**src/rtl/gb_bus_pkg.sv**
```systemverilog
// Shared types and constants for the Game Boy T-cycle bus scheduler:
// phase and grant encodings, DMG lockout windows and the lockout predicate.
package gb_bus_pkg;

  typedef enum logic [1:0] {
    PH_CPU    = 2'd0,
    PH_PPU    = 2'd1,
    PH_MEM    = 2'd2,
    PH_SETTLE = 2'd3
  } phase_e;

  typedef enum logic [1:0] {
    G_IDLE  = 2'd0,
    G_ISSUE = 2'd1,
    G_WAIT  = 2'd2,
    G_DONE  = 2'd3
  } grant_e;

  localparam logic [15:0] VRAM_LO = 16'h8000;
  localparam logic [15:0] VRAM_HI = 16'h9FFF;
  localparam logic [15:0] OAM_LO  = 16'hFE00;
  localparam logic [15:0] OAM_HI  = 16'hFE9F;

  localparam logic [1:0] PPU_MODE_OAM  = 2'd2;
  localparam logic [1:0] PPU_MODE_DRAW = 2'd3;

  // VRAM is closed while drawing; OAM is closed during OAM scan and drawing.
  function automatic logic cpu_addr_locked(input logic [15:0] addr, input logic [1:0] mode);
    logic in_vram;
    logic in_oam;
    in_vram = (addr >= VRAM_LO) && (addr <= VRAM_HI);
    in_oam  = (addr >= OAM_LO) && (addr <= OAM_HI);
    return (in_vram && (mode == PPU_MODE_DRAW)) ||
           (in_oam && ((mode == PPU_MODE_OAM) || (mode == PPU_MODE_DRAW)));
  endfunction

endpackage

```
**src/rtl/tcycle_phase_gen.sv**
```systemverilog
// Splits the system clock into four PHASE_LEN-clock phases per T-cycle and
// produces registered first-clock-of-phase flags (the CPU/PPU ones are the tick strobes).
module tcycle_phase_gen
  import gb_bus_pkg::*;
#(
  parameter int PHASE_LEN = 8
) (
  input  logic       clk_in,
  input  logic       rst_in,
  output logic [1:0] phase_out,
  output logic       cpu_tclk_out,
  output logic       ppu_tclk_out,
  output logic       mem_first_out,
  output logic       settle_first_out
);

  localparam int SUB_W = $clog2(PHASE_LEN);
  localparam logic [SUB_W-1:0] SUB_MAX = SUB_W'(PHASE_LEN - 1);

  logic [SUB_W-1:0] sub_cnt;
  phase_e           phase;
  logic             started;
  logic             wrap;

  assign wrap      = (sub_cnt == SUB_MAX);
  assign phase_out = phase;

  // The first clock after reset release is position 0 of a CPU phase, so the
  // counter holds there once while the CPU strobe is raised.
  always_ff @(posedge clk_in) begin
    if (rst_in) begin
      sub_cnt          <= '0;
      phase            <= PH_CPU;
      started          <= 1'b0;
      cpu_tclk_out     <= 1'b0;
      ppu_tclk_out     <= 1'b0;
      mem_first_out    <= 1'b0;
      settle_first_out <= 1'b0;
    end else if (!started) begin
      started          <= 1'b1;
      cpu_tclk_out     <= 1'b1;
      ppu_tclk_out     <= 1'b0;
      mem_first_out    <= 1'b0;
      settle_first_out <= 1'b0;
    end else begin
      if (wrap) begin
        sub_cnt <= '0;
        phase   <= phase_e'(phase + 2'd1);
      end else begin
        sub_cnt <= sub_cnt + 1'b1;
      end
      cpu_tclk_out     <= wrap && (phase == PH_SETTLE);
      ppu_tclk_out     <= wrap && (phase == PH_CPU);
      mem_first_out    <= wrap && (phase == PH_PPU);
      settle_first_out <= wrap && (phase == PH_MEM);
    end
  end

endmodule

```
**src/rtl/tcycle_bus_scheduler.sv**
```systemverilog
// T-cycle bus scheduler: one shared-memory access per T-cycle, PPU first, with DMG
// VRAM/OAM lockout. Decisions taken on a phase's first clock appear on the following clock.
module tcycle_bus_scheduler
  import gb_bus_pkg::*;
#(
  parameter int PHASE_LEN = 8
) (
  input  logic        clk_in,
  input  logic        rst_in,
  output logic [1:0]  phase_out,
  output logic        cpu_tclk_out,
  output logic        ppu_tclk_out,
  input  logic [15:0] cpu_addr_in,
  input  logic        cpu_addr_valid_in,
  input  logic        cpu_we_in,
  input  logic [7:0]  cpu_wdata_in,
  input  logic [15:0] ppu_addr_in,
  input  logic        ppu_addr_valid_in,
  input  logic [1:0]  ppu_mode_in,
  output logic [15:0] mem_addr_out,
  output logic [7:0]  mem_wdata_out,
  output logic        mem_we_out,
  output logic        mem_req_out,
  input  logic [7:0]  mem_data_in,
  input  logic        mem_data_valid_in,
  output logic [7:0]  cpu_data_out,
  output logic        cpu_data_valid_out,
  output logic [7:0]  ppu_data_out,
  output logic        ppu_data_valid_out,
  output logic        cpu_stall_out,
  output logic        timeout_out
);

  logic   mem_first;
  logic   settle_first;
  grant_e state;
  logic   owner_ppu;
  logic   cpu_lock;
  logic   resp_fire;
  logic [7:0] resp_data;

  tcycle_phase_gen #(
    .PHASE_LEN(PHASE_LEN)
  ) u_phase_gen (
    .clk_in          (clk_in),
    .rst_in          (rst_in),
    .phase_out       (phase_out),
    .cpu_tclk_out    (cpu_tclk_out),
    .ppu_tclk_out    (ppu_tclk_out),
    .mem_first_out   (mem_first),
    .settle_first_out(settle_first)
  );

  assign cpu_lock = cpu_addr_locked(cpu_addr_in, ppu_mode_in);

  // A silent memory is answered with open-bus 0xFF once SETTLE begins.
  assign resp_fire = mem_data_valid_in || settle_first;
  assign resp_data = mem_data_valid_in ? mem_data_in : 8'hFF;

  always_ff @(posedge clk_in) begin
    if (rst_in) begin
      state              <= G_IDLE;
      owner_ppu          <= 1'b0;
      mem_addr_out       <= '0;
      mem_wdata_out      <= '0;
      mem_we_out         <= 1'b0;
      mem_req_out        <= 1'b0;
      cpu_data_out       <= '0;
      cpu_data_valid_out <= 1'b0;
      ppu_data_out       <= '0;
      ppu_data_valid_out <= 1'b0;
      cpu_stall_out      <= 1'b0;
      timeout_out        <= 1'b0;
    end else begin
      cpu_data_valid_out <= 1'b0;
      ppu_data_valid_out <= 1'b0;
      timeout_out        <= 1'b0;
      if (cpu_tclk_out) cpu_stall_out <= 1'b0;

      case (state)
        G_IDLE: begin
          if (mem_first) begin
            if (ppu_addr_valid_in) begin
              owner_ppu    <= 1'b1;
              mem_addr_out <= ppu_addr_in;
              mem_we_out   <= 1'b0;
              mem_req_out  <= 1'b1;
              state        <= G_ISSUE;
              // A locked CPU access does not need the port, so it still gets its answer.
              if (cpu_addr_valid_in && !cpu_lock) begin
                cpu_stall_out <= 1'b1;
              end else if (cpu_addr_valid_in && !cpu_we_in) begin
                cpu_data_out       <= 8'hFF;
                cpu_data_valid_out <= 1'b1;
              end
            end else if (cpu_addr_valid_in) begin
              if (cpu_lock) begin
                if (!cpu_we_in) begin
                  cpu_data_out       <= 8'hFF;
                  cpu_data_valid_out <= 1'b1;
                end
                state <= G_DONE;
              end else begin
                owner_ppu     <= 1'b0;
                mem_addr_out  <= cpu_addr_in;
                mem_wdata_out <= cpu_wdata_in;
                mem_we_out    <= cpu_we_in;
                mem_req_out   <= 1'b1;
                state         <= G_ISSUE;
              end
            end
          end
        end
        G_ISSUE: begin
          mem_req_out <= 1'b0;
          mem_we_out  <= 1'b0;
          state       <= mem_we_out ? G_DONE : G_WAIT;
        end
        G_WAIT: begin
          if (resp_fire) begin
            if (owner_ppu) begin
              ppu_data_out       <= resp_data;
              ppu_data_valid_out <= 1'b1;
            end else begin
              cpu_data_out       <= resp_data;
              cpu_data_valid_out <= 1'b1;
            end
            timeout_out <= !mem_data_valid_in;
            state       <= G_DONE;
          end
        end
        G_DONE: begin
          if (cpu_tclk_out) state <= G_IDLE;
        end
        default: state <= G_IDLE;
      endcase
    end
  end

endmodule

```
**config.mk**
```make
export PLATFORM = asap7
export DESIGN_NAME = tcycle_bus_scheduler
export DESIGN_NICKNAME = d
export VERILOG_FILES = /design/src/rtl/gb_bus_pkg.sv /design/src/rtl/tcycle_phase_gen.sv /design/src/rtl/tcycle_bus_scheduler.sv
export SDC_FILE = /design/constraint.sdc
export NUM_CORES = 1
export LEC_CHECK = 0
export ABC_AREA = 1
export BUFFER_PORTS_ARGS = -buffer_cell BUFx2_ASAP7_75t_R
export CELL_PAD_IN_SITES_DETAIL_PLACEMENT = 0
export CELL_PAD_IN_SITES_GLOBAL_PLACEMENT = 1
export CORE_MARGIN = 1
export CORE_UTILIZATION = 40
export CORNER = BC
export CTS_CLUSTER_DIAMETER = 50
export CTS_CLUSTER_SIZE = 30
export DETAILED_ROUTE_END_ITERATION = 10
export HOLD_SLACK_MARGIN = 12.0
export PLACE_DENSITY = 0.87
export SLEW_MARGIN = 20
export SYNTH_ARGS = -nofsm -noshare
export SYNTH_HDL_FRONTEND = slang
export SYNTH_SLANG_ARGS = --single-unit
```
**constraint.sdc**
```tcl
# times in ps, capacitances in fF
create_clock -name clk_in -period 220 [get_ports clk_in]
set_input_delay 44 -clock clk_in [delete_from_list [all_inputs] [get_ports clk_in]]
set_output_delay 44 -clock clk_in [all_outputs]
set_load 5 [all_outputs]
```
**asap7_excerpts/config.mk**
```make
# Excerpt of asap7/config.mk
# A value set with ?= is a default, which the design's own settings replace.
export DONT_USE_CELLS          = *x1p*_ASAP7* *xp*_ASAP7*
export DONT_USE_CELLS          += SDF* ICG*
export IO_PLACER_H             ?= M4
export IO_PLACER_V             ?= M5
export PLACE_DENSITY ?= 0.60
export MIN_ROUTING_LAYER       ?= M2
export MIN_CLK_ROUTING_LAYER   ?= M4
export MAX_ROUTING_LAYER       ?= M7
```
**asap7_excerpts/tech.lef**
```lef
# Excerpt of asap7/lef/asap7_tech_1x_201209.lef
LAYER M1
  TYPE ROUTING ;
  DIRECTION VERTICAL ;
  PITCH 0.036 ;
  WIDTH 0.018 ;
END M1
LAYER M2
  TYPE ROUTING ;
  DIRECTION HORIZONTAL ;
  WIDTH 0.018 ;
  PITCH 0.045 0.036 ;
END M2
LAYER M3
  TYPE ROUTING ;
  DIRECTION VERTICAL ;
  PITCH 0.036 ;
  WIDTH 0.018 ;
END M3
LAYER M4
  TYPE ROUTING ;
  DIRECTION HORIZONTAL ;
  PITCH 0.048 ;
  WIDTH 0.024 ;
END M4
LAYER M5
  TYPE ROUTING ;
  DIRECTION VERTICAL ;
  PITCH 0.048 ;
  WIDTH 0.024 ;
END M5
LAYER M6
  TYPE ROUTING ;
  DIRECTION HORIZONTAL ;
  PITCH 0.064 ;
  WIDTH 0.032 ;
END M6
LAYER M7
  TYPE ROUTING ;
  DIRECTION VERTICAL ;
  PITCH 0.064 ;
  WIDTH 0.032 ;
  TYPE ROUTING ;
  DIRECTION VERTICAL ;
END M7
# Excerpt of asap7/lef/asap7sc7p5t_28_R_1x_220121a.lef
SITE asap7sc7p5t
  CLASS CORE ;
  SIZE 0.054 BY 0.270 ;
END asap7sc7p5t
```
**asap7_excerpts/setRC.tcl**
```tcl
# Excerpt of asap7/setRC.tcl
# Resistance in kohm and capacitance in fF, per um of wire. Final timing uses extracted values instead.
set_layer_rc -layer M2 -resistance 4.62311E-02 -capacitance 1.84542E-01
set_layer_rc -layer M3 -resistance 3.63251E-02 -capacitance 1.53955E-01
set_layer_rc -layer M4 -resistance 2.03083E-02 -capacitance 1.89434E-01
set_layer_rc -layer M5 -resistance 1.93005E-02 -capacitance 1.71593E-01
set_layer_rc -layer M6 -resistance 1.18619E-02 -capacitance 1.76146E-01
set_layer_rc -layer M7 -resistance 1.25311E-02 -capacitance 1.47030E-01
set_wire_rc -signal -resistance 3.23151E-02 -capacitance 1.73323E-01
set_wire_rc -clock -resistance 5.13971E-02 -capacitance 1.44549E-01
```
**asap7_excerpts/cells.lib**
```liberty
/* An excerpt, not the whole library; the values are those that the flow read. It holds, for a
   selection of cell families, the type with the most total area after synthesis (run 1). It also
   covers part of the worst setup path after layout (run 1). Delay tables are given for some arcs of
   that path, cut to the rows and columns near its slews and loads. Of an arc's conditions, only
   those that set its delay on the path are kept. The other tables are samples, cut to their first
   index points. All files have the units and conditions of the first. Everything else is left out.
   */
/* asap7/lib/NLDM/asap7sc7p5t_AO_RVT_FF_nldm_211120.lib.gz */
library (asap7sc7p5t_AO_RVT_FF_nldm_211120) {
  delay_model : table_lookup;
  capacitive_load_unit (1,ff);
  leakage_power_unit : "1pW";
  time_unit : "1ps";
  voltage_unit : "1V";
  nom_temperature : 0;
  nom_voltage : 0.77;
  operating_conditions (PVT_0P77V_0C) {
    process : 1;
    temperature : 0;
    voltage : 0.77;
  }
  lu_table_template (delay_template_7x7_x1) {
    variable_1 : input_net_transition;
    variable_2 : total_output_net_capacitance;
  }
  cell (AOI21x1_ASAP7_75t_R) {
    area : 0.11664;
    leakage_power () {
      value : 80.7926;
    }
    pin (Y) {
      direction : output;
      function : "(!A1 * !B) + (!A2 * !B)";
      max_capacitance : 23.04;
    }
    pin (A1) {
      direction : input;
      capacitance : 1.23979;
    }
    pin (A2) {
      direction : input;
      capacitance : 1.08977;
    }
    pin (B) {
      direction : input;
      capacitance : 1.24162;
    }
  }
  cell (AOI22x1_ASAP7_75t_R) {
    area : 0.1458;
    pin (Y) {
      direction : output;
      function : "(!A1 * !B1) + (!A1 * !B2) + (!A2 * !B1) + (!A2 * !B2)";
      max_capacitance : 46.08;
      timing () {
        related_pin : "A2";
        timing_sense : negative_unate;
        timing_type : combinational;
        when : "(A1 * !B1 * B2)";
        cell_rise (delay_template_7x7_x1) {
          index_1 ("10, 20");
          index_2 ("0.72, 1.44");
          values ( \
            "9.84388, 11.6912", \
            "12.3143, 14.6556" \
          );
        }
      }
    }
    pin (A1) {
      direction : input;
      capacitance : 1.19891;
    }
    pin (A2) {
      direction : input;
      capacitance : 1.33496;
    }
    pin (B1) {
      direction : input;
      capacitance : 1.10319;
    }
    pin (B2) {
      direction : input;
      capacitance : 1.24856;
    }
  }
}
/* asap7/lib/NLDM/asap7sc7p5t_INVBUF_RVT_FF_nldm_220122.lib.gz */
library (asap7sc7p5t_INVBUF_RVT_FF_nldm_211120) {
  lu_table_template (delay_template_7x7_x1) {
    variable_1 : input_net_transition;
    variable_2 : total_output_net_capacitance;
  }
  cell (BUFx6f_ASAP7_75t_R) {
    area : 0.1458;
    pin (Y) {
      direction : output;
      function : "A";
      max_capacitance : 184.32;
      timing () {
        related_pin : "A";
        timing_sense : positive_unate;
        timing_type : combinational;
        cell_rise (delay_template_7x7_x1) {
          index_1 ("10, 20, 40");
          index_2 ("11.52, 23.04, 46.08");
          values ( \
            "17.3573, 22.7503, 33.1754", \
            "19.9247, 25.3504, 35.7968", \
            "23.5191, 28.9429, 39.4394" \
          );
        }
      }
    }
    pin (A) {
      direction : input;
      capacitance : 1.33316;
    }
  }
  cell (INVx1_ASAP7_75t_R) {
    area : 0.04374;
    leakage_power () {
      value : 32.6162;
    }
    pin (Y) {
      direction : output;
      function : "!A";
      max_capacitance : 46.08;
      timing () {
        related_pin : "A";
        timing_sense : negative_unate;
        timing_type : combinational;
        cell_rise (delay_template_7x7_x1) {
          index_1 ("5, 10, 20");
          index_2 ("2.88, 5.76");
          values ( \
            "10.9386, 18.4988", \
            "12.5882, 20.1878", \
            "16.0743, 23.6779" \
          );
        }
      }
    }
    pin (A) {
      direction : input;
      capacitance : 0.683716;
    }
  }
}
/* asap7/lib/NLDM/asap7sc7p5t_OA_RVT_FF_nldm_211120.lib.gz */
library (asap7sc7p5t_OA_RVT_FF_nldm_211120) {
  lu_table_template (delay_template_7x7_x1) {
    variable_1 : input_net_transition;
    variable_2 : total_output_net_capacitance;
  }
  cell (OAI21x1_ASAP7_75t_R) {
    area : 0.11664;
    leakage_power () {
      value : 91.5746;
    }
    pin (Y) {
      direction : output;
      function : "(!A1 * !A2) + (!B)";
      max_capacitance : 46.08;
      timing () {
        related_pin : "A2";
        timing_sense : negative_unate;
        timing_type : combinational;
        cell_fall (delay_template_7x7_x1) {
          index_1 ("10, 20, 40, 80");
          index_2 ("1.44, 2.88, 5.76");
          values ( \
            "8.62288, 11.5487, 17.3292", \
            "10.1542, 13.3661, 19.3591", \
            "12.3779, 16.1787, 22.8269", \
            "15.118, 19.957, 28.0669" \
          );
        }
      }
    }
    pin (A1) {
      direction : input;
      capacitance : 1.23921;
    }
    pin (A2) {
      direction : input;
      capacitance : 1.07892;
    }
    pin (B) {
      direction : input;
      capacitance : 1.37889;
    }
  }
}
/* asap7/lib/NLDM/asap7sc7p5t_SIMPLE_RVT_FF_nldm_211120.lib.gz */
library (asap7sc7p5t_SIMPLE_RVT_FF_nldm_250407) {
  lu_table_template (delay_template_7x7) {
    variable_1 : input_net_transition;
    variable_2 : total_output_net_capacitance;
  }
  cell (AND2x4_ASAP7_75t_R) {
    area : 0.1458;
    pin (Y) {
      direction : output;
      function : "(A * B)";
      max_capacitance : 184.32;
      timing () {
        related_pin : "B";
        timing_sense : positive_unate;
        timing_type : combinational;
        cell_fall (delay_template_7x7) {
          index_1 ("20, 40, 80");
          index_2 ("2.88, 5.76");
          values ( \
            "18.1853, 20.4022", \
            "22.8465, 25.1844", \
            "29.4255, 31.9446" \
          );
        }
      }
    }
    pin (A) {
      direction : input;
      capacitance : 1.12829;
    }
    pin (B) {
      direction : input;
      capacitance : 1.0873;
    }
  }
  cell (NAND2x1_ASAP7_75t_R) {
    area : 0.08748;
    cell_leakage_power : 73.0228;
    leakage_power () {
      value : 73.0228;
    }
    pin (Y) {
      direction : output;
      function : "(!A) + (!B)";
      max_capacitance : 46.08;
    }
    pin (A) {
      direction : input;
      capacitance : 1.07898;
    }
    pin (B) {
      direction : input;
      capacitance : 1.08055;
    }
  }
  cell (NOR3x1_ASAP7_75t_R) {
    area : 0.16038;
    pin (Y) {
      direction : output;
      function : "(!A * !B * !C)";
      max_capacitance : 46.08;
      timing () {
        related_pin : "A";
        timing_sense : negative_unate;
        timing_type : combinational;
        cell_fall (delay_template_7x7) {
          index_1 ("20, 40, 80");
          index_2 ("1.44, 2.88");
          values ( \
            "12.4951, 16.6124", \
            "15.8204, 21.1635", \
            "20.3551, 27.2455" \
          );
        }
      }
    }
    pin (A) {
      direction : input;
      capacitance : 1.43523;
    }
    pin (B) {
      direction : input;
      capacitance : 1.39649;
    }
    pin (C) {
      direction : input;
      capacitance : 1.3572;
    }
  }
}
/* asap7/lib/NLDM/asap7sc7p5t_SEQ_RVT_FF_nldm_220123.lib */
library (asap7sc7p5t_SEQ_RVT_FF_nldm_220123) {
  lu_table_template (delay_template_7x7) {
    variable_1 : input_net_transition;
    variable_2 : total_output_net_capacitance;
  }
  power_lut_template (passive_power_template_7x1) {
    variable_1 : input_transition_time;
  }
  cell (DFFHQNx1_ASAP7_75t_R) {
    area : 0.2916;
    leakage_power () {
      value : 150.698;
    }
    pin (QN) {
      direction : output;
      function : "IQN";
      max_capacitance : 46.08;
      timing () {
        related_pin : "CLK";
        timing_sense : non_unate;
        timing_type : rising_edge;
        cell_fall (delay_template_7x7) {
          index_1 ("20, 40, 80");
          index_2 ("2.88, 5.76");
          values ( \
            "45.8049, 54.6668", \
            "49.7248, 58.5865", \
            "54.8955, 63.7651" \
          );
        }
      }
    }
    pin (CLK) {
      direction : input;
      capacitance : 0.52201;
      internal_power () {
        when : "(!D * !QN)";
        fall_power (passive_power_template_7x1) {
          index_1 ("5, 10, 20");
          values ( \
            "0.729938, 0.724046, 0.718802" \
          );
        }
      }
    }
    pin (D) {
      direction : input;
      capacitance : 0.62135;
    }
    ff (IQN,IQNN) {
      clocked_on : "CLK";
      next_state : "!D";
    }
  }
}
```
-- Word-level counts from Yosys, hierarchy flattened
Cells that the tools add are included.
- $lt $le $gt $ge: 4
- reduce and logical (&&, ||, !) cells: 30
- divide/modulo/power cells: 0
- $add $sub $neg: 2
- eq/ne operators: 20
- bitwise operators: 5
- muxes and demuxes: 54
- shift operators: 0
- multiply operators: 0
- operator list (operator ; count):
    $mux W8 ; 10
    $mux W16 ; 3
    $ge A16 B16 Y1 const B ; 2
    $le A16 B16 Y1 const B ; 2
    $mux W1 ; 29
    $ne A3 B3 Y1 const B ; 6
    $pmux W8 S2 ; 1
    $eq A2 B2 Y1 const B ; 6
    $mux W2 ; 6
    $reduce_and A4 Y1 ; 3
    $logic_and A1 B1 Y1 ; 10
    $reduce_and A9 Y1 ; 1
    $pmux W2 S4 ; 1
    $ne A2 B2 Y1 const B ; 3
    $pmux W1 S2 ; 3
    $reduce_bool A2 Y1 ; 3
    $not A1 Y1 ; 5
    $reduce_and A5 Y1 ; 1
    $eq A2 B1 Y1 const B ; 2
    $logic_not A2 Y1 ; 2
    $ne A2 B1 Y1 const B ; 2
    $add A3 B1 Y3 const B ; 1
    $eq A3 B3 Y1 const B ; 1
    $logic_not A1 Y1 ; 3
    7 further kinds ; 9
- memory bits (read-only): 0
- memories: 0
- bits in writable memories: 0
- logic and storage cells: 134
- bits in latches: 0
- register bits after elaboration: 59
- output and inout port bits: 50

-- Longest topological paths before layout
Gate-level depths: netlist (run 1).
- word-level depth: 10
- mapped depth: 10
- gate-level depth less buffers: 9

-- Hierarchy
Synthesis (run 1) repeated with hierarchy kept, for this count alone.
- cell total of the unflattened synthesis: 386
- area total of the unflattened synthesis: 47.210 um^2
- modules (own cells, without submodules) (module ; cells an instance ; area each (um^2) ; instances):
    tcycle_bus_scheduler ; 339 ; 40.489 ; 1
    tcycle_phase_gen ; 47 ; 6.721 ; 1

-- Worst setup path after synthesis (run 1)
OpenSTA, ideal clock, no wires.
- path kind: register -> register
- start: register state[0]
- end: register cpu_data_out[7]
- library setup time: 15.2 ps
- cell stages (with the launch flop): 8
- path buffers: 1
- slack: 27.7 ps
- clock period less this slack: 192.3 ps
- data arrival time: 177.1 ps
- cell sequence: DFFHQNx1 INVx2 NOR2x2 OA21x2 AOI22x1 BUFx6f OAI21x1 AOI21x1
- longest elaborated chain between the ends: 3
- elaborated cells between the ends (all ways): 13
- those cells by class: eq/ne (9); mux (1); reduce/logical (3)
- RTL lines (what ; line ; RTL):
    from (decl) ; tcycle_bus_scheduler.sv:36 ; grant_e state;
    from (signal assigned) ; tcycle_bus_scheduler.sv:117 ; state <= mem_we_out ? G_DONE : G_WAIT;
    $eq A2 B2 Y1 / $logic_not A2 Y1 (equally long branches) ; tcycle_bus_scheduler.sv:80 ; case (state)
    $ne A2 B2 Y1 (no source line) (tied with other cells) ; - ;
    $reduce_and A9 Y1 (no source line) ; - ;
    to (signal assigned) ; tcycle_bus_scheduler.sv:125 ; cpu_data_out <= resp_data;
    to (decl) ; tcycle_bus_scheduler.sv:26 ; output logic [7:0] cpu_data_out,
Parallel ways exist; a longest one is shown, timed or not.
A chain may end at the register's enable or synchronous reset.

-- Worst setup path in the final report (run 1)
- start: register state[1]
- end: register cpu_data_out[7]
Same word-level chain as after synthesis.

-- Use of the excerpt's cells after synthesis (run 1)
- instances and area (cell type ; count ; area (um^2)):
    DFFHQNx1 ; 59 ; 17.204
    AOI21x1 ; 61 ; 7.115
    OAI21x1 ; 27 ; 3.149
    INVx1 ; 67 ; 2.931
    NAND2x1 ; 25 ; 2.187
    NOR3x1 ; 2 ; 0.321
    BUFx6f ; 2 ; 0.292
    AND2x4 ; 1 ; 0.146
    AOI22x1 ; 1 ; 0.146
    other types (18) ; 108 ; 10.191
    all cells ; 353 ; 43.682

-- Slew, load and delay along the final worst setup path (run 1)
Extracted parasitics: loads include the wires, and delays are computed at the effective capacitance, not at the whole load.
- path kind: register -> register
- clock arrival at the launching flip-flop: 42.9 ps
- arc by arc (cell type ; timing arc ; edges ; wire delay to the input (ps) ; slew at the input (ps) ; output load (fF) ; arc delay (ps)):
    DFFHQNx1 ; CLK -> QN ; rise -> fall ; 0.0 ; 22.0 ; 5.27 ; 53.4
    AND2x4 ; B -> Y ; fall -> fall ; 0.3 ; 37.4 ; 2.82 ; 22.1
    INVx1 ; A -> Y ; fall -> rise ; 0.2 ; 8.1 ; 5.66 ; 19.0
    NOR3x1 ; A -> Y ; rise -> fall ; 0.5 ; 36.8 ; 1.45 ; 15.3
    AOI22x1 ; A2 -> Y ; fall -> rise ; 0.1 ; 18.6 ; 1.41 ; 14.1
    BUFx6f ; A -> Y ; rise -> rise ; 0.1 ; 21.0 ; 20.00 ; 21.9
    OAI21x1 ; A2 -> Y ; rise -> fall ; 4.2 ; 28.9 ; 1.47 ; 11.2
    AOI21x1 ; B -> Y ; fall -> rise ; 0.1 ; 21.3 ; 0.73 ; 11.7
- data arrival time: 217.2 ps
- required time: 253.5 ps
- slack: 36.3 ps

==> flow_summary.yaml, run 1 <==
global_routing:
  first_global_vias: 3275
  grtUsageTotal_pct: 6.81
  grt_pass1_wl_mm: 1.36
  grt_max_degree: 38
  grt_overflow: 0
run:
  maxCapViolations: 0
synthesis:
  synth_area_per_cell_um2: 0.124
  synth_top_flop_cell: "DFFHQNx1"
  synth_cell_types: 27
  yosysSeqAreaShare_pct: 39.4
  synth_seq_cells: 59
  syn_area_um2: 43.7
  ys_top_cells_by_area: "DFFHQNx1 39%, AOI21x1 16%, OAI21x1 7.2%, INVx1 6.7%, NAND2x1 5.0%"
  synth_common_cells: "67 x INVx1, 61 x AOI21x1, 59 x DFFHQNx1, 27 x OAI21x1, 25 x NAND2x1"
  synth_area_leader_cell: "DFFHQNx1"
  synth.most_common_cell: "INVx1"
  synth_nets: 409
  ys_warn_count: 1
  synth_top_area_share_pct: 39.4
  async_flop_share_pct: 0
  syn_inst: 353
routing:
  wl_m2_um: 312
  route.detailed.drc: 0
  routed_wirelength_um: 840
  m4WireLength_um: 69
  drt_iter0_markers: 64
  routedWlPerCell_um: 1.51
  ant_nets: 0
  vias: 3221
  drt_first_pass_iters: 2
  wl_m3_um: 388
  via_per_inst: 5.79
cts:
  clk_pin_slew_worst_paths_ps: 23
  cts_setup_buffers: 0
  cts.repair.resized: 0
  clock-sinks: 59
  insertion_delay_ps: 44
  tritoncts: "built"
  numCtsBuffers: 9
  cts.path.max_buffers: 2
  htree_num_levels: 3
  cts_root_buf: "BUFx2"
timing:
  rsz0062_at_grt: "no"
  finalSetupViolCount: 0
  slew_headroom_pct: 75.9
  tns_ps: 0
  period_minus_slack_ps: 184
  min_period_over_period_pct: 83.5
  maxSlewViolCount: 0
  max_freq_ghz: 5.44
  hold_viol: 0
  worst_pin_slew_ps: 77.1
  fin_skew_ps: 3.51
floorplan:
  initial_utilization_pct: 40.9
  dieArea_um2: 155
  design.core.area_um2: 107
  fp-row-count: 38
  pin_count: 106
  die_w_um: 12.5
  dieHeight_um: 12.5
worst_setup_path:
  reg2reg_slack_ps: 36
  reg2reg_depth: 7
  cp-end-kind: "register"
  cp_data_required_time_ps: 254
  critical_path_class: "register to register"
  path_max_fanout: 17
  cp.arrival_ps: 217
  crit-reg2reg-launch: "state[1]"
  critPathLaunchType: "register"
  r2r-end: "cpu_data_out[7]"
power:
  power.density_mw_per_mm2: 15000
  p_leak_uw: 0.0344
  ir_worst_vdd_v: 0.00475
  p_total_uw: 839
finish:
  drive_gt1_share_pct: 37.5
  stdcell_area_um2: 55.9
  nets: 532
  n_antenna_cell: 0
  syn2layout_area_growth_pct: 27.9
  nFillCells: 595
placed_design:
  io_buffer_count: 105
  gp_congestion: 0.553
  placed_area_um2: 53.3
  dp_hpwl_um: 687
hold_path:
  min_path_type: "input port to register"
  min_to: "mem_wdata_out[5]"
  whs_path_depth: 3
  holdCritStartpoint: "cpu_wdata_in[5]"
outcome:
  status: "finished, final reports clean"
## critical path: stages, from the launching register on
cell      delay, ps
DFFHQNx1         53
AND2x4           22
INVx1            19
NOR3x1           15
AOI22x1          14
BUFx6f           22
OAI21x1          11
AOI21x1          12
## sequential cells by signal, summed over array words and instances (netlist names)
| signal | cells |
|---|---|
| mem_addr_out | 16 |
| cpu_data_out | 8 |
| mem_wdata_out | 8 |
| ppu_data_out | 8 |
| u_phase_gen.sub_cnt | 3 |
| state | 2 |
| u_phase_gen.phase_out | 2 |
| cpu_data_valid_out | 1 |
| cpu_stall_out | 1 |
| mem_req_out | 1 |
| mem_we_out | 1 |
| owner_ppu | 1 |
| ppu_data_valid_out | 1 |
| timeout_out | 1 |
| u_phase_gen.cpu_tclk_out | 1 |
| u_phase_gen.mem_first_out | 1 |
| u_phase_gen.ppu_tclk_out | 1 |
| u_phase_gen.settle_first_out | 1 |
| u_phase_gen.started | 1 |
## routing by layer
layer  share of wire [%]  track usage [%]  up-vias
M3                    46             13.3      169
M6                     0                0        0
M7                     0                0        -
M4                   8.2             2.29       68
M2                    37             14.0     1613
M5                   8.2             3.86        0
M1                     -                -     1371
## kinds of logic after synthesis
kind of cell	after synthesis	share of synthesized area, %
AOI/OAI and AO/OA	122	31.1
and+or+nand+nor	87	19.1
buffers and inverters	85	10.4
DFF	59	39.4
## power breakdown
group,switching (µW),internal [µW]
clock network,150,191
registers,1.85,403
logic,50.5,42.5
total,203,636
## what timing repair did
action | CTS | global route
endpoints found under the hold margin | 5 | 6
endpoints found under the setup margin | 0 | 0
hold buffers | 5 | 6
## worst max-delay path by stage
stage                          from         endpoint  slack [ps]  depth (start not counted)
floorplan                  state[0]  cpu_data_out[7]          28                          7
global placement    cpu_addr_in[13]        owner_ppu          24                          9
detailed placement  cpu_addr_in[13]        owner_ppu          22                          9
CTS                        state[0]  cpu_data_out[7]          39                          7
global route               state[1]  cpu_data_out[7]          31                          7
finish                     state[1]  cpu_data_out[7]          36                          7
## metrics by stage
| stage | cells | util, % | hold slack, ps | setup slack [ps] |
|---|---|---|---|---|
| after floorplan | 353 | - | 35.1 | 27.7 |
| after global placement | 530 | 49.8 | 35.9 | 24.0 |
| after detailed placement | 530 | 49.8 | 36.2 | 21.8 |
| after CTS | 550 | 51.9 | 12.2 | 38.6 |
| after global routing | 556 | 52.3 | 12.6 | 30.7 |
| final | 556 | 52.3 | 14.3 | 36.3 |
## area by class of cell
cell class	count	area, µm²	area share (%)
clock buffer	13	1.68	3.00
clock inverter	2	0.146	0.261
inverter	70	3.11	5.56
multi-input combinational	209	21.9	39.3
sequential	59	17.2	30.8
tap	76	2.22	3.97
timing repair buffer	127	9.59	17.2
## cells in the final DEF, fill, tap and decap left out, types with 6 or more instances in the layout
master	Yosys	routed
BUFx2	12	125
INVx1	67	67
AOI21x1	61	61
DFFHQNx1	59	59
OAI21x1	27	27
NAND2x1	25	25
AO21x1	23	23
AND2x2	19	19
NOR2x1	19	19
AND3x1	8	8
BUFx3	0	8
OA21x2	6	6
No activity file was read; power rests on OpenSTA's default activity.
==> inputs of run 2 (changes only) <==
--- a/config.mk
+++ b/config.mk
@@ -10,13 +10,13 @@
 export CELL_PAD_IN_SITES_DETAIL_PLACEMENT = 0
 export CELL_PAD_IN_SITES_GLOBAL_PLACEMENT = 1
 export CORE_MARGIN = 1
-export CORE_UTILIZATION = 40
+export CORE_UTILIZATION = 36
 export CORNER = BC
 export CTS_CLUSTER_DIAMETER = 50
 export CTS_CLUSTER_SIZE = 30
 export DETAILED_ROUTE_END_ITERATION = 10
 export HOLD_SLACK_MARGIN = 12.0
-export PLACE_DENSITY = 0.87
+export PLACE_DENSITY = 0.83
 export SLEW_MARGIN = 20
 export SYNTH_ARGS = -nofsm -noshare
 export SYNTH_HDL_FRONTEND = slang
==> constraint.sdc (replaced) <==
# times in ps, capacitances in fF
create_clock -name clk_in -period 150 [get_ports clk_in]
set_input_delay 30 -clock clk_in [delete_from_list [all_inputs] [get_ports clk_in]]
set_output_delay 30 -clock clk_in [all_outputs]
set_load 5 [all_outputs]
==> run 2 against run 1 <==
Against the previous run: the flow now finishes with violations (setup timing); sequential cell count stayed put; sequential power up 47%; design area up 20%; core utilization rose by 4.2 points; clock skew decreased by 0.85 ps; count of clock-buffer cells in the layout increased by 1; sequential share of layout area fell by 5.0 points; register-to-register slack got worse by 45 ps; hold slack got worse by 1.5 ps; largest cell class unchanged; largest power group unchanged.
==> flow_summary.yaml, run 2 (same netlist as run 1, synthesis figures left out) <==
outcome:
  status: "finished, violations left"
  violations: "setup timing"
worst_setup_path:
  crit_top_cell: "BUFx6f"
  crit-reg2reg-launch: "state[1]"
  cp.arrival_ps: 194
  critPathMaxStageDelay_ps: 46
  crit_slowest_cell: "DFFHQNx2"
  critPathLaunchType: "register"
  cp_cell_sequence: "BUFx6f > NOR2x2 > OA21x2 > AOI22x1 > BUFx6f > BUFx12f > AOI21x1"
  cp-startpoint: "state[1]"
  path_max_fanout: 6
  critical_path_class: "register to register"
  cp-end-kind: "register"
  cp_data_required_time_ps: 185
cts:
  clock-sinks: 59
  clk_pin_slew_worst_paths_ps: 15
  cts.path.max_buffers: 2
  htree_num_levels: 3
  cts_root_buf: "BUFx4"
  insertion_delay_ps: 45
  tritoncts: "built"
  numCtsBuffers: 9
timing:
  rsz0062_at_grt: "yes"
  worst_slack_ps: -8.94
  hold_viol: 0
  max_freq_ghz: 6.29
  finalSetupViolCount: 34
  fin_skew_ps: 2.67
  worst_pin_slew_ps: 57.6
  maxSlewViolCount: 0
  min_period_over_period_pct: 106
  period_minus_slack_ps: 159
  slew_headroom_pct: 82.0
routing:
  m4WireLength_um: 83
  drt_first_pass_iters: 4
  routedWlPerCell_um: 1.50
  via_per_inst: 5.59
  routed_wirelength_mm: 1.00
  wl_m3_um: 501
  route.detailed.drc: 0
  vias: 3735
  wl_m2_um: 356
  drt_iter0_markers: 35
  ant_nets: 0
floorplan:
  dieArea_um2: 169
  die_w_um: 13.0
  initial_utilization_pct: 36.9
  pin_count: 106
  dieHeight_um: 13.0
  design.core.area_um2: 118
  fp-row-count: 40
power:
  p_leak_uw: 0.0467
  ir_worst_vdd_v: 0.00872
  power.density_mw_per_mm2: 19400
finish:
  mostFrequentLayoutCell: "BUFx2"
  syn2layout_area_growth_pct: 53.1
  stdcell_area_um2: 66.9
  largest_reg_flops: 16
  most-common-layout-cells: "159 x BUFx2, 62 x INVx1, 61 x AOI21x1, 59 x BUFx3, 57 x DFFHQNx1"
  nFillCells: 614
  n_antenna_cell: 0
  largest-register: "mem_addr_out"
  drive_gt1_share_pct: 51.9
  nets: 639
hold_path:
  holdCritStartpoint: "cpu_addr_in[9]"
  min_path_type: "input port to register"
global_routing:
  grt_overflow: 0
  grt_max_degree: 23
  grt_pass1_wl_mm: 1.59
  first_global_vias: 3759
  grtUsageTotal_pct: 7.34
run:
  maxCapViolations: 0
placed_design:
  place_ws_ps: -38.1
  placed_area_um2: 57.5
  gp_congestion: 0.519
  io_buffer_count: 105
  dp_hpwl_um: 749
-- run 2: changes by cell type in the layout (fill, tap and decap cells not counted), sizes merged --
| cell | previous run | this run |
|---|---|---|
| BUF | 140 | 248 |
-- run 2: critical path, delay by kind of cell, from the launching register on --
family                 cells  cell delay [ps]
AND/OR/NAND/NOR            1                7
flip-flops                 1               46
AO/OA/AOI/OAI              3               42
buffers and inverters      3               52
-- run 2: final timing paths --
kind / depth (start not counted) / endpoint / slack (ps)
setup / recovery: 7 / cpu_data_out[7] / -9
setup reg to reg: 7 / cpu_data_out[7] / -9
hold / removal: 4 / mem_addr_out[9] / 13
hold reg to reg: 1 / ppu_data_out[3] / 36
-- run 2: layer usage --
| metal | global-route usage [%] | share of wire [%] | vias to the layer above |
|---|---|---|---|
| M6 | 0 | 0 | 0 |
| M2 | 14.4 | 36 | 1900 |
| M1 | - | - | 1586 |
| M7 | 0 | 0 | - |
| M4 | 2.61 | 8.3 | 67 |
| M3 | 15.1 | 50 | 182 |
| M5 | 3.78 | 5.9 | 0 |
-- run 2: power by group --
part	internal (µW)	leakage (µW)	switching, µW
clock network	281	0.00149	229
logic	98.9	0.0354	90.8
registers	594	0.00980	2.08
total	974	0.0467	322
-- run 2: area by class of cell --
cell class,count,area [µm²],area share (%)
well taps,80,2.33,3.49
clock buffers,14,1.69,2.53
clock inverters,2,0.175,0.262
inverters,70,3.46,5.17
repair buffers,234,19.4,29.0
multi-input cells,209,22.6,33.8
flip-flops and latches,59,17.2,25.8
-- run 2: stage by stage --
step / util [%] / hold WS, ps / instances / total power, µW / setup TNS [ps]
floorplan: - / 31.2 / 353 / 704 / -606
finish: 56.5 / 12.9 / 668 / 1300 / -140
global route: 56.5 / 12.4 / 668 / 1330 / -329
detailed placement: 48.6 / 36.3 / 567 / 771 / -1248
global placement: 48.6 / 36.0 / 567 / 770 / -1197
CTS: 54.3 / 12.1 / 645 / 1300 / -87.0
-- run 2: timing repair --
action | in CTS | in global routing
hold buffers | 55 | 1
pin swaps | 6 | 13
endpoints found under the hold margin | 33 | 1
resized for setup | 13 | 12
cloned | 1 | 2
setup buffers | 6 | 20
endpoints found under the setup margin | 35 | 56
==> inputs of run 3 (changes only) <==
--- a/config.mk
+++ b/config.mk
@@ -17,7 +17,7 @@
 export DETAILED_ROUTE_END_ITERATION = 10
 export HOLD_SLACK_MARGIN = 12.0
 export PLACE_DENSITY = 0.83
-export SLEW_MARGIN = 20
+export SLEW_MARGIN = 10
 export SYNTH_ARGS = -nofsm -noshare
 export SYNTH_HDL_FRONTEND = slang
 export SYNTH_SLANG_ARGS = --single-unit
==> constraint.sdc (replaced) <==
# times in ps, capacitances in fF
create_clock -name clk_in -period 150 [get_ports clk_in]
set_input_delay 15 -clock clk_in [delete_from_list [all_inputs] [get_ports clk_in]]
set_output_delay 15 -clock clk_in [all_outputs]
set_load 5 [all_outputs]
==> run 3 against run 2 <==
Against the previous run: the flow still finishes with violations (setup timing); setup slack got worse by 1.3 ps; hold slack better by 0.86 ps; core utilization increased by 0.94 points; sequential power about the same; register-to-register slack is essentially flat; largest cell class unchanged.
==> flow_summary.yaml, run 3 (same netlist as run 1, synthesis figures left out) <==
worst_setup_path:
  critical_path_class: "register to register"
  cp-startpoint: "state[1]"
  cp-end-kind: "register"
  cp_data_required_time_ps: 188
  crit-reg2reg-launch: "state[1]"
  cp.arrival_ps: 198
  critPathLaunchType: "register"
  path_max_fanout: 6
  reg2reg_slack_ps: -10
cts:
  clock-sinks: 59
  cts_root_buf: "BUFx4"
  clk_pin_slew_worst_paths_ps: 15
  htree_num_levels: 3
  cts.path.max_buffers: 2
  numCtsBuffers: 9
  tritoncts: "built"
  insertion_delay_ps: 45
finish:
  utilization_pct: 57.4
  n_antenna_cell: 0
  largest_reg_flops: 16
  syn2layout_area_growth_pct: 55.6
  nets: 670
  multi_input_area_um2: 22.8
  drive_gt1_share_pct: 54.2
  register_area_um2: 17.2
  nFillCells: 613
  most-common-layout-cells: "218 x BUFx2, 64 x INVx1, 61 x AOI21x1, 57 x DFFHQNx1, 36 x BUFx3"
  largest-register: "mem_addr_out"
  mostFrequentLayoutCell: "BUFx2"
global_routing:
  first_global_vias: 3985
  grt_overflow: 0
  grt_max_degree: 23
  grt_pass1_wl_mm: 1.67
  grtUsageTotal_pct: 7.75
outcome:
  status: "finished, violations left"
  violations: "setup timing"
placed_design:
  io_buffer_count: 105
  place_ws_ps: -14.0
  dp_hpwl_um: 742
  gp_congestion: 0.555
routing:
  drt_first_pass_iters: 4
  route.detailed.drc: 0
  routedWlPerCell_um: 1.48
  m4WireLength_um: 80
  drt_iter0_markers: 37
  ant_nets: 0
  routed_wirelength_mm: 1.03
  vias: 3830
  topRoutingLayerUsed: "M5"
  wl_m3_um: 515
  via_per_inst: 5.49
  wl_m2_um: 360
timing:
  hold_viol: 0
  worst_pin_slew_ps: 58.4
  min_period_over_period_pct: 107
  rsz0062_at_grt: "yes"
  maxSlewViolCount: 0
  fin_skew_ps: 2.93
  worst_slack_ps: -10.3
  max_freq_ghz: 6.24
  period_minus_slack_ps: 160
  slew_headroom_pct: 81.7
  finalSetupViolCount: 35
power:
  power.density_mw_per_mm2: 18700
  p_leak_uw: 0.0448
  p_total_uw: 1270
  ir_worst_vdd_v: 0.00933
hold_path:
  min_path_type: "input port to register"
  holdCritStartpoint: "cpu_addr_valid_in"
floorplan:
  initial_utilization_pct: 36.9
  pin_count: 106
  dieArea_um2: 169
  dieHeight_um: 13.0
  design.core.area_um2: 118
  fp-row-count: 40
  die_w_um: 13.0
run:
  maxCapViolations: 0
run 3: cell count changes in the layout (fill, tap and decap cells not counted), sizes merged:
cell	previous run	this run
BUF	248	279
INV	72	71
run 3: layout make-up:
type                            instances  share of cell area (%)
Multi-Input combinational cell        209                    33.5
Tap cell                               80                    3.43
Clock buffer                           14                    2.32
Timing Repair Buffer                  265                    30.6
Clock inverter                          1                   0.107
Inverter                               70                    4.70
Sequential cell                        59                    25.4
run 3: path summary, 6_finish.rpt:
check / to / depth (start not counted)
max reg2reg: cpu_data_out[2] / 7
min: mem_req_out / 5
min reg2reg: ppu_data_out[7] / 1
max: cpu_data_out[2] / 7
run 3: timing repair:
action | in CTS | in global routing
endpoints found under the setup margin | 29 | 41
cloned | 1 | 2
endpoints found under the hold margin | 47 | 1
setup buffers | 3 | 3
pin swaps | 19 | 10
resized for setup | 6 | 6
hold buffers | 110 | 1
run 3: routing by layer:
metal	vias to the layer above	global-route usage (%)
M1	1647	-
M2	1933	13.9
M3	175	16.8
M4	75	2.51
M5	0	4.60
M6	0	0
M7	-	0
run 3: critical path, cell delays in order, from the launching register on:
cell	delay [ps]
DFFHQNx2	50
AND2x4	21
INVx4	9
NOR3x1	10
AOI22x1	18
BUFx3	22
OAI21x1	10
AOI21x1	11
run 3: stage by stage:
stage	instance area [µm²]	instances	hold WS (ps)	setup TNS, ps
6_report	68.0	698	13.7	-154
3_5_place_dp	57.0	563	32.4	-361
3_3_place_gp	57.0	563	32.4	-315
5_1_grt	68.0	698	12.6	-329
2_1_floorplan	44.8	353	17.9	-554
4_1_cts	67.3	692	12.3	-123
run 3: report_power, final:
group / switching (µW) / internal (µW) / leakage, µW
clock network: 210 / 247 / 0.00127
logic: 96.5 / 118 / 0.0337
registers: 2.13 / 595 / 0.00980
total: 309 / 959 / 0.0448
